===== config.mk =====
export PLATFORM = asap7
export DESIGN_NAME = adau_i2s_rx
export DESIGN_NICKNAME = d
export VERILOG_FILES = /design/src/rtl/adau_pkg.sv /design/src/rtl/sync_fifo.sv /design/src/rtl/adau_i2s_rx.sv
export SDC_FILE = /design/constraint.sdc
export NUM_CORES = 1
export LEC_CHECK = 0
export BUFFER_PORTS_ARGS = -buffer_cell BUFx2_ASAP7_75t_R
export CORE_UTILIZATION = 60
export CORNER = BC
export CTS_CLUSTER_SIZE = 8
export DETAILED_ROUTE_END_ITERATION = 8
export PLACE_DENSITY = 0.84
export SYNTH_ARGS = -nofsm -noshare
export SYNTH_HDL_FRONTEND = slang
export SYNTH_SLANG_ARGS = --single-unit

===== constraint.sdc =====
# times in ps, capacitances in fF
create_clock -name clk -period 370 [get_ports clk]
set_input_delay 18.5 -clock clk [delete_from_list [all_inputs] [get_ports clk]]
set_output_delay 18.5 -clock clk [all_outputs]
set_load 5 [all_outputs]

===== src/rtl/adau_pkg.sv =====
// Shared definitions for the ADAU codec audio path: the default sample width,
// the stereo frame type and the I2S receive deserializer states.
package adau_pkg;

  localparam int ADAU_SAMPLE_W = 24;

  // Stereo frame as stored in the receive FIFO: {left, right}.
  typedef logic [2*ADAU_SAMPLE_W-1:0] adau_frame_t;

  typedef enum logic [1:0] {
    IDLE,
    LEFT,
    RIGHT
  } rx_state_e;

endpackage


===== src/rtl/sync_fifo.sv =====
// Single-clock show-ahead FIFO: rdata always presents the head entry and holds
// its last value when the FIFO runs empty. Push and pop may share a cycle, even when full.
module sync_fifo #(
  parameter int WIDTH = 48,
  parameter int DEPTH = 8
) (
  input  logic                     clk,
  input  logic                     resetn,
  input  logic                     push,
  input  logic [WIDTH-1:0]         wdata,
  input  logic                     pop,
  output logic [WIDTH-1:0]         rdata,
  output logic [$clog2(DEPTH):0]   level,
  output logic                     full,
  output logic                     empty
);

  localparam int AW = $clog2(DEPTH);
  localparam logic [AW:0] FULL_LEVEL = (AW+1)'(DEPTH);
  localparam logic [AW:0] ONE_LEVEL  = (AW+1)'(1);

  logic [WIDTH-1:0] mem [DEPTH];
  logic [AW-1:0]    wr_ptr;
  logic [AW-1:0]    rd_ptr;
  logic [AW-1:0]    rd_ptr_inc;
  logic             pop_eff;
  logic             push_eff;

  assign empty      = (level == '0);
  assign full       = (level == FULL_LEVEL);
  assign rd_ptr_inc = rd_ptr + 1'b1;
  assign pop_eff    = pop & ~empty;
  // A full FIFO still accepts a write when the head leaves in the same cycle.
  assign push_eff   = push & (~full | pop_eff);

  // NOTE: storage has no reset; the registered rdata hides stale entries, so
  // clearing the array would only cost reset fan-out.
  always_ff @(posedge clk) begin
    if (push_eff) mem[wr_ptr] <= wdata;
  end

  // NOTE: sequential state uses non-blocking assignments so every register
  // samples the pre-edge values regardless of statement order.
  always_ff @(posedge clk) begin
    if (!resetn) begin
      wr_ptr <= '0;
      rd_ptr <= '0;
      level  <= '0;
      rdata  <= '0;
    end else begin
      if (push_eff) wr_ptr <= wr_ptr + 1'b1;
      if (pop_eff)  rd_ptr <= rd_ptr_inc;

      case ({push_eff, pop_eff})
        2'b10:   level <= level + 1'b1;
        2'b01:   level <= level - 1'b1;
        default: level <= level;
      endcase

      // Keep the head register in step with the entry at rd_ptr after this edge.
      if (empty) begin
        if (push_eff) rdata <= wdata;
      end else if (pop_eff) begin
        if (level != ONE_LEVEL) rdata <= mem[rd_ptr_inc];
        else if (push_eff)      rdata <= wdata;
      end
    end
  end

endmodule


===== src/rtl/adau_i2s_rx.sv =====
// I2S receiver for the ADAU ADC data pin: synchronizes bclk/lrclk/sdata into clk,
// deserializes stereo frames and queues them. Define ADAU_RX_DROP_CNT_EN for drop_cnt.
module adau_i2s_rx
  import adau_pkg::*;
#(
  parameter int SAMPLE_W   = ADAU_SAMPLE_W,
  parameter int FIFO_DEPTH = 8
) (
  input  logic                          clk,
  input  logic                          resetn,
  input  logic                          bclk,
  input  logic                          lrclk,
  input  logic                          sdata,
  input  logic                          enable,
  output logic [2*SAMPLE_W-1:0]         rx_data,
  output logic                          rx_valid,
  input  logic                          rx_ready,
  output logic [$clog2(FIFO_DEPTH):0]   rx_level,
  output logic                          overflow,
  input  logic                          overflow_clr
`ifdef ADAU_RX_DROP_CNT_EN
  ,
  output logic [15:0]                   drop_cnt
`endif
);

  localparam logic [4:0] LAST_BIT = 5'(SAMPLE_W);
  localparam logic [4:0] CNT_MAX  = 5'd31;

  logic [1:0]          bclk_sync;
  logic [1:0]          lrclk_sync;
  logic [1:0]          sdata_sync;
  logic                bclk_d;
  logic                bclk_rise;
  logic                lr;
  logic                sd;

  logic                lrclk_prev;
  logic [4:0]          bit_cnt;
  logic [4:0]          bit_cnt_inc;
  logic                lr_edge;
  logic                bit_tick;
  logic                slot_full;
  logic                word_done;
  logic [SAMPLE_W-2:0] shift_reg;
  logic [SAMPLE_W-1:0] word;

  rx_state_e           state;
  rx_state_e           state_next;
  logic                frame_ok;
  logic                frame_ok_next;
  logic                latch_left;
  logic                push_next;
  logic                push_q;
  logic [SAMPLE_W-1:0] left_word;
  logic [2*SAMPLE_W-1:0] frame_q;

  logic                fifo_full;
  logic                fifo_empty;
  logic                pop;
  logic                drop;

  always_ff @(posedge clk) begin
    if (!resetn) begin
      bclk_sync  <= '0;
      lrclk_sync <= '0;
      sdata_sync <= '0;
      bclk_d     <= 1'b0;
    end else begin
      bclk_sync  <= {bclk_sync[0], bclk};
      lrclk_sync <= {lrclk_sync[0], lrclk};
      sdata_sync <= {sdata_sync[0], sdata};
      bclk_d     <= bclk_sync[1];
    end
  end

  assign bclk_rise = bclk_sync[1] & ~bclk_d;
  assign lr        = lrclk_sync[1];
  assign sd        = sdata_sync[1];

  // The bit right after an lrclk change is the I2S delay slot and carries no data.
  assign lr_edge     = bclk_rise & (lr != lrclk_prev);
  assign bit_tick    = bclk_rise & (lr == lrclk_prev);
  assign bit_cnt_inc = (bit_cnt == CNT_MAX) ? bit_cnt : bit_cnt + 5'd1;
  assign slot_full   = (bit_cnt >= LAST_BIT);
  assign word_done   = bit_tick & (bit_cnt_inc == LAST_BIT);
  assign word        = {shift_reg, sd};

  always_ff @(posedge clk) begin
    if (!resetn) begin
      lrclk_prev <= 1'b0;
      bit_cnt    <= '0;
      shift_reg  <= '0;
    end else if (bclk_rise) begin
      lrclk_prev <= lr;
      if (lr_edge) begin
        bit_cnt <= '0;
      end else begin
        bit_cnt <= bit_cnt_inc;
        if (bit_cnt_inc <= LAST_BIT) shift_reg <= word[SAMPLE_W-2:0];
      end
    end
  end

  // NOTE: every output of this block gets a default first so no path leaves a
  // signal unassigned, which would otherwise infer a latch.
  always_comb begin
    state_next    = state;
    frame_ok_next = frame_ok;
    latch_left    = 1'b0;
    push_next     = 1'b0;
    if (!enable) begin
      state_next    = IDLE;
      frame_ok_next = 1'b0;
    end else begin
      unique case (state)
        IDLE: begin
          if (lr_edge && !lr) state_next = LEFT;
        end
        LEFT: begin
          if (lr_edge) begin
            state_next = lr ? RIGHT : LEFT;
            if (!slot_full) frame_ok_next = 1'b0;
          end else if (word_done) begin
            latch_left    = 1'b1;
            frame_ok_next = 1'b1;
          end
        end
        RIGHT: begin
          if (lr_edge) begin
            state_next = lr ? RIGHT : LEFT;
            if (!slot_full) frame_ok_next = 1'b0;
          end else if (word_done) begin
            push_next     = frame_ok;
            frame_ok_next = 1'b0;
          end
        end
        default: state_next = IDLE;
      endcase
    end
  end

  always_ff @(posedge clk) begin
    if (!resetn) begin
      state     <= IDLE;
      frame_ok  <= 1'b0;
      push_q    <= 1'b0;
      left_word <= '0;
      frame_q   <= '0;
    end else begin
      state    <= state_next;
      frame_ok <= frame_ok_next;
      push_q   <= push_next;
      if (latch_left) left_word <= word;
      if (push_next)  frame_q   <= {left_word, word};
    end
  end

  assign rx_valid = ~fifo_empty;
  assign pop      = rx_valid & rx_ready;
  assign drop     = push_q & fifo_full & ~pop;

  sync_fifo #(
    .WIDTH (2*SAMPLE_W),
    .DEPTH (FIFO_DEPTH)
  ) u_fifo (
    .clk    (clk),
    .resetn (resetn),
    .push   (push_q),
    .wdata  (frame_q),
    .pop    (pop),
    .rdata  (rx_data),
    .level  (rx_level),
    .full   (fifo_full),
    .empty  (fifo_empty)
  );

  // A drop in the same cycle as a clear keeps the flag set.
  always_ff @(posedge clk) begin
    if (!resetn)           overflow <= 1'b0;
    else if (drop)         overflow <= 1'b1;
    else if (overflow_clr) overflow <= 1'b0;
  end

`ifdef ADAU_RX_DROP_CNT_EN
  always_ff @(posedge clk) begin
    if (!resetn)                        drop_cnt <= '0;
    else if (overflow_clr)              drop_cnt <= {15'd0, drop};
    else if (drop && drop_cnt != '1)    drop_cnt <= drop_cnt + 16'd1;
  end
`endif

endmodule


==> metrics, run 1 <==
status finished, final reports clean; crit path time final 285 ps; Reg-to-Reg Start lrclk_prev; relative slew slack 0.423; Layout Cells excl Fill 2702; clock-pin slew on the worst setup and hold paths 8 ps; post-layout util 0.644; # diodes 0; CTS H-tree depth 3; setup violators final 0; Final Hold Viols 0; Synth Register Bits 555; Syn. warnings 1; register area 162 um^2; most frequent CP cell OR4x1; M2 Wirelength 2650 um; Mapped Nets 2565; Largest regs u_fifo.mem: 384 flops, frame_q: 48 flops, u_fifo.rdata: 48 flops; r2r worst-path depth 6; vias in the first global route 22375; CTS buffer count 79; WHS Path Cells 4; final setup margin 85.0 ps; area of the multi-input gates 171 um^2; CP peak stage delay 64 ps; DR WL M3 4040 um; largest fanout on the critical path 16; Initial Utilization 0.606; CP Class flop to flop; sequential area share after synthesis 0.450; R2R Setup Slk 85 ps; busiest grt layer M2; Hold Crit Start resetn; P per Cell Area 18900 nW/um^2; Clock Tree Buf Depth 3; Post-synth ARST share 0; Top FF cell, synth DFFHQNx1; Worst-Skew Late Latency 78 ps; startpoint types flop; Cells after DPL 2586; num rows 90; drt initial violations 539; drt total wl 7940 um; Slew Limit Fails 0; syn avg cell area 0.141 um^2; global route total overflow 0; GR Util M4 0.0333; die area 701 um^2; total core area 593 um^2; Final Cell Area 382 um^2; Placement Setup Slack 94.0 ps; FILL cells 2674; Max Clk Rate 3510 MHz; WHS 7.89 ps; GR Util M2 0.307; Post-DP Area 354 um^2; clock skew 8.79 ps; IO buf count 61; post-synth cell types 34; share of cells above drive strength 1 0.380; M3 usage in global routing 0.288; final worst-path cycle share 0.770; WP data arrival 345 ps; Routed M4 length 1080 um; # DRC 0; RR Endpoint left_word[11]; Ports 62; max-capacitance violation count 0; die width 26.5 um; Routed Antenna Nets 0; Final nets 2524; dpl hpwl 4760 um; clock root cell BUFx8; largest net degree at the start of global routing 96; setup bufs post-CTS 0; Slowest-stage cell, CP OR4x1; CP required 430 ps; Yosys top cell area share 0.450; first drt pass iteration count 4; setup tns final 0 ps; area leader, netlist DFFHQNx1; leakage power 275 nW; Hold/Removal Path Class primary input to flop; slew of the pin with the lowest slew margin 185 ps; Synth Cell Area 359 um^2; Tot Pwr 7.23 mW; Mapped Cells 2557; VDD IR max 6.30 mV; number of flip-flops in the largest register 384; kind of end point of the critical path flop; routed vias 23996; Synth area leaders DFFHQNx1, AOI21x1, AND2x2; TritonCTS clock tree done; global placer's final weighted congestion 0.565; hold-critical path endpoint u_fifo.level[3]; Vias/cell 8.88; Layout area overhead 6.32%; All-Layer GR Usage 0.135; Die Span Y 26.5 um; Avg WL per Cell 2.94 um; RSZ-0062 raised after global routing false; Num Clock Sinks 555; Most flops, register u_fifo.mem; worst-path cell chain XOR2x2 -> OR4x1 -> OR4x1 -> BUFx3 -> NAND2x1 -> OA211x2; first-pass GRT wire length 12200 um
[where the power goes]
group	switching, mW	internal, mW
clock network	1.01	1.95
registers	0.0948	2.48
logic	0.842	0.848
[critical path: cells and delay by family, from the launching register on]
| kind | cells | cell delay, ps |
|---|---|---|
| buf+inv | 1 | 42 |
| flops | 1 | 49 |
| simple gates | 3 | 113 |
| compound gates | 1 | 20 |
| xor+xnor | 1 | 30 |
[logic make-up (layout without fill, tap and decap cells)]
logic type                count (synthesis)  count (layout)  share of synthesized area
DFF                                     555             555                      0.450
and+or+nand+nor                         787             787                      0.194
AOI/OAI and AO/OA                       818             818                      0.277
buffers and inverters                   390             355                     0.0749
xor gates and xnor gates                  7               7                    0.00312
[cell type report]
type | count | area share
multi-input cells | 1612 | 0.447
flip-flops and latches | 555 | 0.424
clock buffers | 84 | 0.0667
inverters | 118 | 0.0136
well taps | 180 | 0.0137
repair buffers | 150 | 0.0335
clock inverters | 3 | 0.00175
[placed cells by master, fill, tap and decap left out, types with 7 or more instances in the layout]
cell	Yosys	routed
AOI221x1	49	49
NAND2x1	89	88
BUFx2	233	91
AO221x1	48	48
BUFx6f	4	17
OR4x1	52	51
AOI21x1	384	384
AO21x1	30	30
OA211x2	146	146
OR3x1	62	56
NOR2x1	10	10
BUFx8	0	9
INVx1	117	115
AO22x1	50	49
BUFx16f	0	73
DFFHQNx1	555	554
AND3x1	109	108
OA21x2	101	101
OR3x2	1	7
OR2x2	55	55
AND4x1	9	9
AND2x2	397	397
BUFx3	17	43
[what timing repair did]
action,in CTS,in global routing
endpoints found under the hold margin,23,0
resized for setup,0,0
endpoints found under the setup margin,0,0
hold buffers,29,0
[layer usage]
layer,part of all wire,vias up
M5,0.022,2
M1,-,8719
M7,0,-
M2,0.33,13303
M3,0.51,1751
M6,0,0
M4,0.14,221
[synth_stat cells, types with 5 or more instances]
cell,number
AND3x1,109
AO221x1,48
OR2x2,55
XNOR2x2,5
OR4x1,52
AOI21x1,384
AND4x1,9
AO21x1,30
NOR2x1,10
AND2x2,397
NAND2x1,89
OA21x2,101
AO22x1,50
AOI221x1,49
INVx1,117
OA211x2,146
BUFx4f,14
OR3x1,62
BUFx2,233
BUFx3,17
DFFHQNx1,555
[how the worst max path moves through the flow]
| stage | start | end | slack, ps | cells after the start |
|---|---|---|---|---|
| final | lrclk_prev | left_word[11] | 85 | 6 |
| after global placement | lrclk_sync[1] | left_word[6] | 99 | 6 |
| after detailed placement | lrclk_sync[1] | left_word[11] | 94 | 6 |
| after floorplan | u_fifo.level[2] | u_fifo.mem[6][27] | 146 | 8 |
| after global routing | u_fifo.rd_ptr[2] | u_fifo.rdata[34] | 83 | 5 |
| after CTS | lrclk_sync[1] | left_word[11] | 92 | 6 |
No activity file was read; power rests on OpenSTA's default activity.
==> run 2: changes to the inputs <==
ABC_AREA = 1   (was unset)
clock period = 291 ps   (was 370 ps; I/O delays follow)
==> metrics, run 2 <==
dpl hpwl 4930 um; global placer's final weighted congestion 0.568; Clock Tree Buf Depth 3; Worst-Skew Late Latency 76 ps; Hold/Removal Path Class primary input to flop; RSZ-0062 raised after global routing false; slew of the pin with the lowest slew margin 307 ps; vias in the first global route 22923; Mapped Nets 2923; total core area 632 um^2; Ports 62; CTS buffer count 79; relative slew slack 0.0415; clock-pin slew on the worst setup and hold paths 8 ps; Hold Crit Start resetn; worst path bufs/invs 1; RR Endpoint u_fifo.rdata[34]; Synth Register Bits 555; setup tns final 0 ps; TritonCTS clock tree done; Flop pwr share 0.382; Routed Antenna Nets 0; Most flops, register u_fifo.mem; crit path time final 282 ps; P_sw 2.11 mW; switching part of the total 0.267; Pint 5.80 mW; WHS 0.824 ps; syn avg cell area 0.131 um^2; final worst-path cycle share 0.968; # diodes 0; area of the multi-input gates 183 um^2; register area 162 um^2; global route total overflow 0; CP required 351 ps; post-synth cell types 28; drt total wl 7430 um; status finished, final reports clean; Layout area overhead 8.56%; first-pass GRT wire length 11800 um; Yosys top cell area share 0.425; die width 27.2 um; Reg-to-Reg Start u_fifo.rd_ptr[0]; setup bufs post-CTS 0; # DRC 0; Post-synth ARST share 0; IO buf count 61; first drt pass iteration count 4; Avg WL per Cell 2.33 um; CP Class flop to flop; CTS H-tree depth 3; leakage power 287 nW; Vias/cell 7.70; area leader, netlist DFFHQNx1; largest net degree at the start of global routing 61; Comb power frac 0.141; startpoint types flop; setup violators final 0; routed vias 24528; kind of end point of the critical path flop; Largest regs u_fifo.mem: 384 flops, frame_q: 48 flops, u_fifo.rdata: 48 flops; top-count cell post-synth DFFHQNx1; Num Clock Sinks 555; P per Cell Area 19100 nW/um^2; most frequent CP cell AOI21x1; clock skew 8.66 ps; r2r worst-path depth 6; Slew Limit Fails 0; clock power share 0.477; worst-path cell chain NOR2x2 -> BUFx6f -> AOI22x1 -> AOI21x1 -> OAI21x1 -> AOI21x1; All-Layer GR Usage 0.122; VDD IR max 9.17 mV; number of flip-flops in the largest register 384; clock root cell BUFx8; Syn. warnings 1; Final nets 2955; CP peak stage delay 53 ps; max-capacitance violation count 0; hold-critical path endpoint lrclk_sync[1]; Initial Utilization 0.603; Final Hold Viols 0; drt initial violations 408; Synth Cell Area 381 um^2; FILL cells 2836; die area 740 um^2; num rows 93; sequential area share after synthesis 0.425; largest fanout on the critical path 58; WP data arrival 342 ps; most frequent cells in the layout DFFHQNx1, NAND2x1, INVx1; share of cells above drive strength 1 0.201; CP top delay family compound AO/OA/AOI/OAI gates; Top FF cell, synth DFFHQNx1; most frequent cells after synthesis DFFHQNx1, NAND2x1, INVx1; Max Clk Rate 3550 MHz; WHS Path Cells 4; Die Span Y 27.2 um; Synth area leaders DFFHQNx1, NAND2x1, AOI22x1; R2R Setup Slk 9 ps; Mapped Cells 2915; Slowest-stage cell, CP DFFHQNx1; most common cell after layout, fill and taps aside DFFHQNx1
-- run 2: cell type report --
type	instances	area share
Clock inverter	6	0.00451
Inverter	367	0.0392
Tap cell	233	0.0164
Timing Repair Buffer	201	0.0461
Sequential cell	555	0.391
Clock buffer	81	0.0599
Multi-Input combinational cell	1743	0.443
-- run 2: how the worst max path moves through the flow --
| stage | end | from | depth (start not counted) | slack (ps) |
|---|---|---|---|---|
| after floorplan | u_fifo.rdata[10] | u_fifo.level[1] | 8 | 69 |
| after detailed placement | u_fifo.mem[4][17] | u_fifo.level[1] | 7 | 35 |
| after global placement | u_fifo.mem[4][3] | u_fifo.level[1] | 7 | 40 |
| after global routing | u_fifo.rdata[34] | u_fifo.rd_ptr[0] | 6 | 14 |
| final | u_fifo.rdata[34] | u_fifo.rd_ptr[0] | 6 | 9 |
| after CTS | u_fifo.mem[4][13] | u_fifo.level[1] | 7 | 32 |
-- run 2: metal layers --
metal / vias to the layer above / wire length (um) / global-route usage
M1: 9450 / - / -
M2: 13461 / 2730 / 0.290
M3: 1445 / 3680 / 0.253
M4: 170 / 857 / 0.0269
M5: 2 / 158 / 0.0226
M6: 0 / 0 / 0
M7: - / 0 / 0
-- run 2: tightest hold or removal path, stage by stage --
cell and delay, ps:
BUFx2 11, BUFx2 21, INVx3 27, NOR2x1 13
-- run 2: cell families (layout without fill, tap and decap cells) --
family / count (synthesis) / count (layout) / share of synthesized area
buffers and inverters: 617 / 655 / 0.0955
AO/OA/AOI/OAI: 997 / 997 / 0.299
AND/OR/NAND/NOR: 739 / 739 / 0.178
XOR/XNOR: 7 / 7 / 0.00294
flip-flops: 555 / 555 / 0.425
-- run 2: repair_timing --
item,in CTS,in global routing
endpoints found under the hold margin,23,0
endpoints found under the setup margin,0,0
gates resized for setup,0,0
hold buffers,31,0
-- run 2: metrics by stage --
step                utilization  power (mW)  std cells  setup WS, ps  area (um^2)
floorplan                     -        4.00       2915          69.4          381
global route              0.655        8.05       3186          13.9          414
detailed placement        0.609        4.19       3068          34.5          385
global placement          0.609        4.18       3068          40.0          385
CTS                       0.655        7.90       3186          31.9          414
finish                    0.655        7.91       3186          9.26          414
-- run 2: power by group through the flow --
stage	combinational, mW	clock (mW)	sequential (mW)
after floorplan	0.916	0	3.09
final	1.11	3.77	3.02
after global placement	1.09	0	3.09
after CTS	1.11	3.77	3.02
after detailed placement	1.10	0	3.09
after global routing	1.15	3.88	3.02
==> run 3: changes to the inputs <==
==> constraint.sdc (replaced) <==
# times in ps, capacitances in fF
create_clock -name clk -period 291 [get_ports clk]
set_input_delay 29.1 -clock clk [delete_from_list [all_inputs] [get_ports clk]]
set_output_delay 29.1 -clock clk [all_outputs]
set_load 5 [all_outputs]
==> metrics, run 3 (same netlist as run 2, synthesis figures left out) <==
status finished, final reports clean; Final Cell Area 413 um^2; setup violators final 0; Cells after DPL 3062; Reg-to-Reg Start u_fifo.level[1]; num rows 93; most common cell after layout, fill and taps aside DFFHQNx1; clock-pin slew on the worst setup and hold paths 8 ps; global placer's final weighted congestion 0.570; vias in the first global route 23167; Routed Antenna Nets 0; IO buf count 61; Num Clock Sinks 555; die width 27.2 um; die area 740 um^2; RSZ-0062 raised after global routing false; Worst-Skew Late Latency 78 ps; RR Endpoint u_fifo.mem[6][27]; CTS H-tree depth 3; Ports 62; largest net degree at the start of global routing 70; Most flops, register u_fifo.mem; slew of the pin with the lowest slew margin 202 ps; most frequent cells in the layout DFFHQNx1, NAND2x1, INVx1; Slew Limit Fails 0; WHS 3.94 ps; drt initial violations 394; R2R Setup Slk 15 ps; Post-CTS Resized 0; CP peak stage delay 56 ps; CP required 351 ps; post-layout util 0.654; CTS buffer count 79; Slowest-stage cell, CP DFFHQNx1; Die Span Y 27.2 um; crit path time final 276 ps; Largest regs u_fifo.mem: 384 flops, frame_q: 48 flops, u_fifo.rdata: 48 flops; Clock Tree Buf Depth 3; final setup margin 14.5 ps; All-Layer GR Usage 0.121; share of cells above drive strength 1 0.197; kind of end point of the critical path flop; drt total wl 7360 um; # DRC 0; TritonCTS clock tree done; WP data arrival 336 ps; leakage power 288 nW; setup tns final 0 ps; clock root cell BUFx8; first drt pass iteration count 5; number of flip-flops in the largest register 384; largest fanout on the critical path 52; Placement Setup Slack 35.7 ps; CP top delay family simple AND/OR/NAND/NOR gates; routed vias 24414; Max Clk Rate 3620 MHz; # diodes 0; startpoint types flop; VDD IR max 7.02 mV; Vias/cell 7.70; r2r worst-path depth 7; Final nets 2940; first-pass GRT wire length 11800 um; total core area 632 um^2; Avg WL per Cell 2.32 um; max-capacitance violation count 0; Hold/Removal Path Class primary input to flop; final worst-path cycle share 0.950; Initial Utilization 0.603; Hold Crit Start resetn; hold-critical path endpoint u_fifo.level[2]; Layout Cells excl Fill 3170; clock skew 10.8 ps; worst path bufs/invs 1; Layout area overhead 8.34%; worst-path cell chain NAND3x2 -> OAI21x1 -> NOR2x2 -> NAND2x2 -> BUFx24 -> NAND2x1 -> OA21x2; WHS Path Cells 5; Final Hold Viols 0; Post-DP Area 386 um^2; FILL cells 2799; global route total overflow 0; CP Class flop to flop; setup bufs post-CTS 0; Tot Pwr 7.86 mW; relative slew slack 0.367; dpl hpwl 4830 um; P per Cell Area 19000 nW/um^2
-- run 3: cell type report --
type | instances | area (um^2) | area share
flip-flops and latches | 555 | 162 | 0.392
well taps | 233 | 6.79 | 0.0165
inverters | 367 | 16.2 | 0.0393
multi-input cells | 1743 | 183 | 0.444
repair buffers | 186 | 19.2 | 0.0465
clock inverters | 4 | 0.583 | 0.00141
clock buffers | 82 | 25.1 | 0.0608
-- run 3: worst max path at each step --
stage	from	to	cells past startpoint
final	u_fifo.level[1]	u_fifo.mem[6][27]	7
after global routing	u_fifo.level[2]	u_fifo.mem[5][20]	7
after CTS	u_fifo.level[1]	u_fifo.mem[4][19]	7
after detailed placement	u_fifo.level[1]	u_fifo.mem[4][19]	7
after global placement	u_fifo.level[1]	u_fifo.mem[4][5]	7
after floorplan	u_fifo.level[1]	u_fifo.rdata[10]	8
-- run 3: what timing repair did --
item                                    in CTS  in global routing
hold buffers                                22                  0
endpoints found under the hold margin       24                  0
endpoints found under the setup margin       0                  0
-- run 3: where the power goes --
group          internal, mW  total, mW  leakage [nW]  switching [mW]
Sequential             3.00       3.02          83.5          0.0262
Clock                  2.45       3.72          25.8            1.27
Combinational         0.356       1.11           179           0.758
Total                  5.80       7.86           288            2.06
-- run 3: tightest hold or removal path, stage by stage --
cell and delay (ps):
BUFx2 11, BUFx2 14, BUFx6f 15, OAI21x1 9, NOR2x1 7
-- run 3: layer usage --
| metal | up-vias | track usage | routed length (um) |
|---|---|---|---|
| M1 | 9419 | - | - |
| M6 | 0 | 0 | 0 |
| M2 | 13501 | 0.283 | 2740 |
| M7 | - | 0 | 0 |
| M3 | 1317 | 0.256 | 3770 |
| M4 | 177 | 0.0219 | 680 |
| M5 | 0 | 0.0236 | 165 |
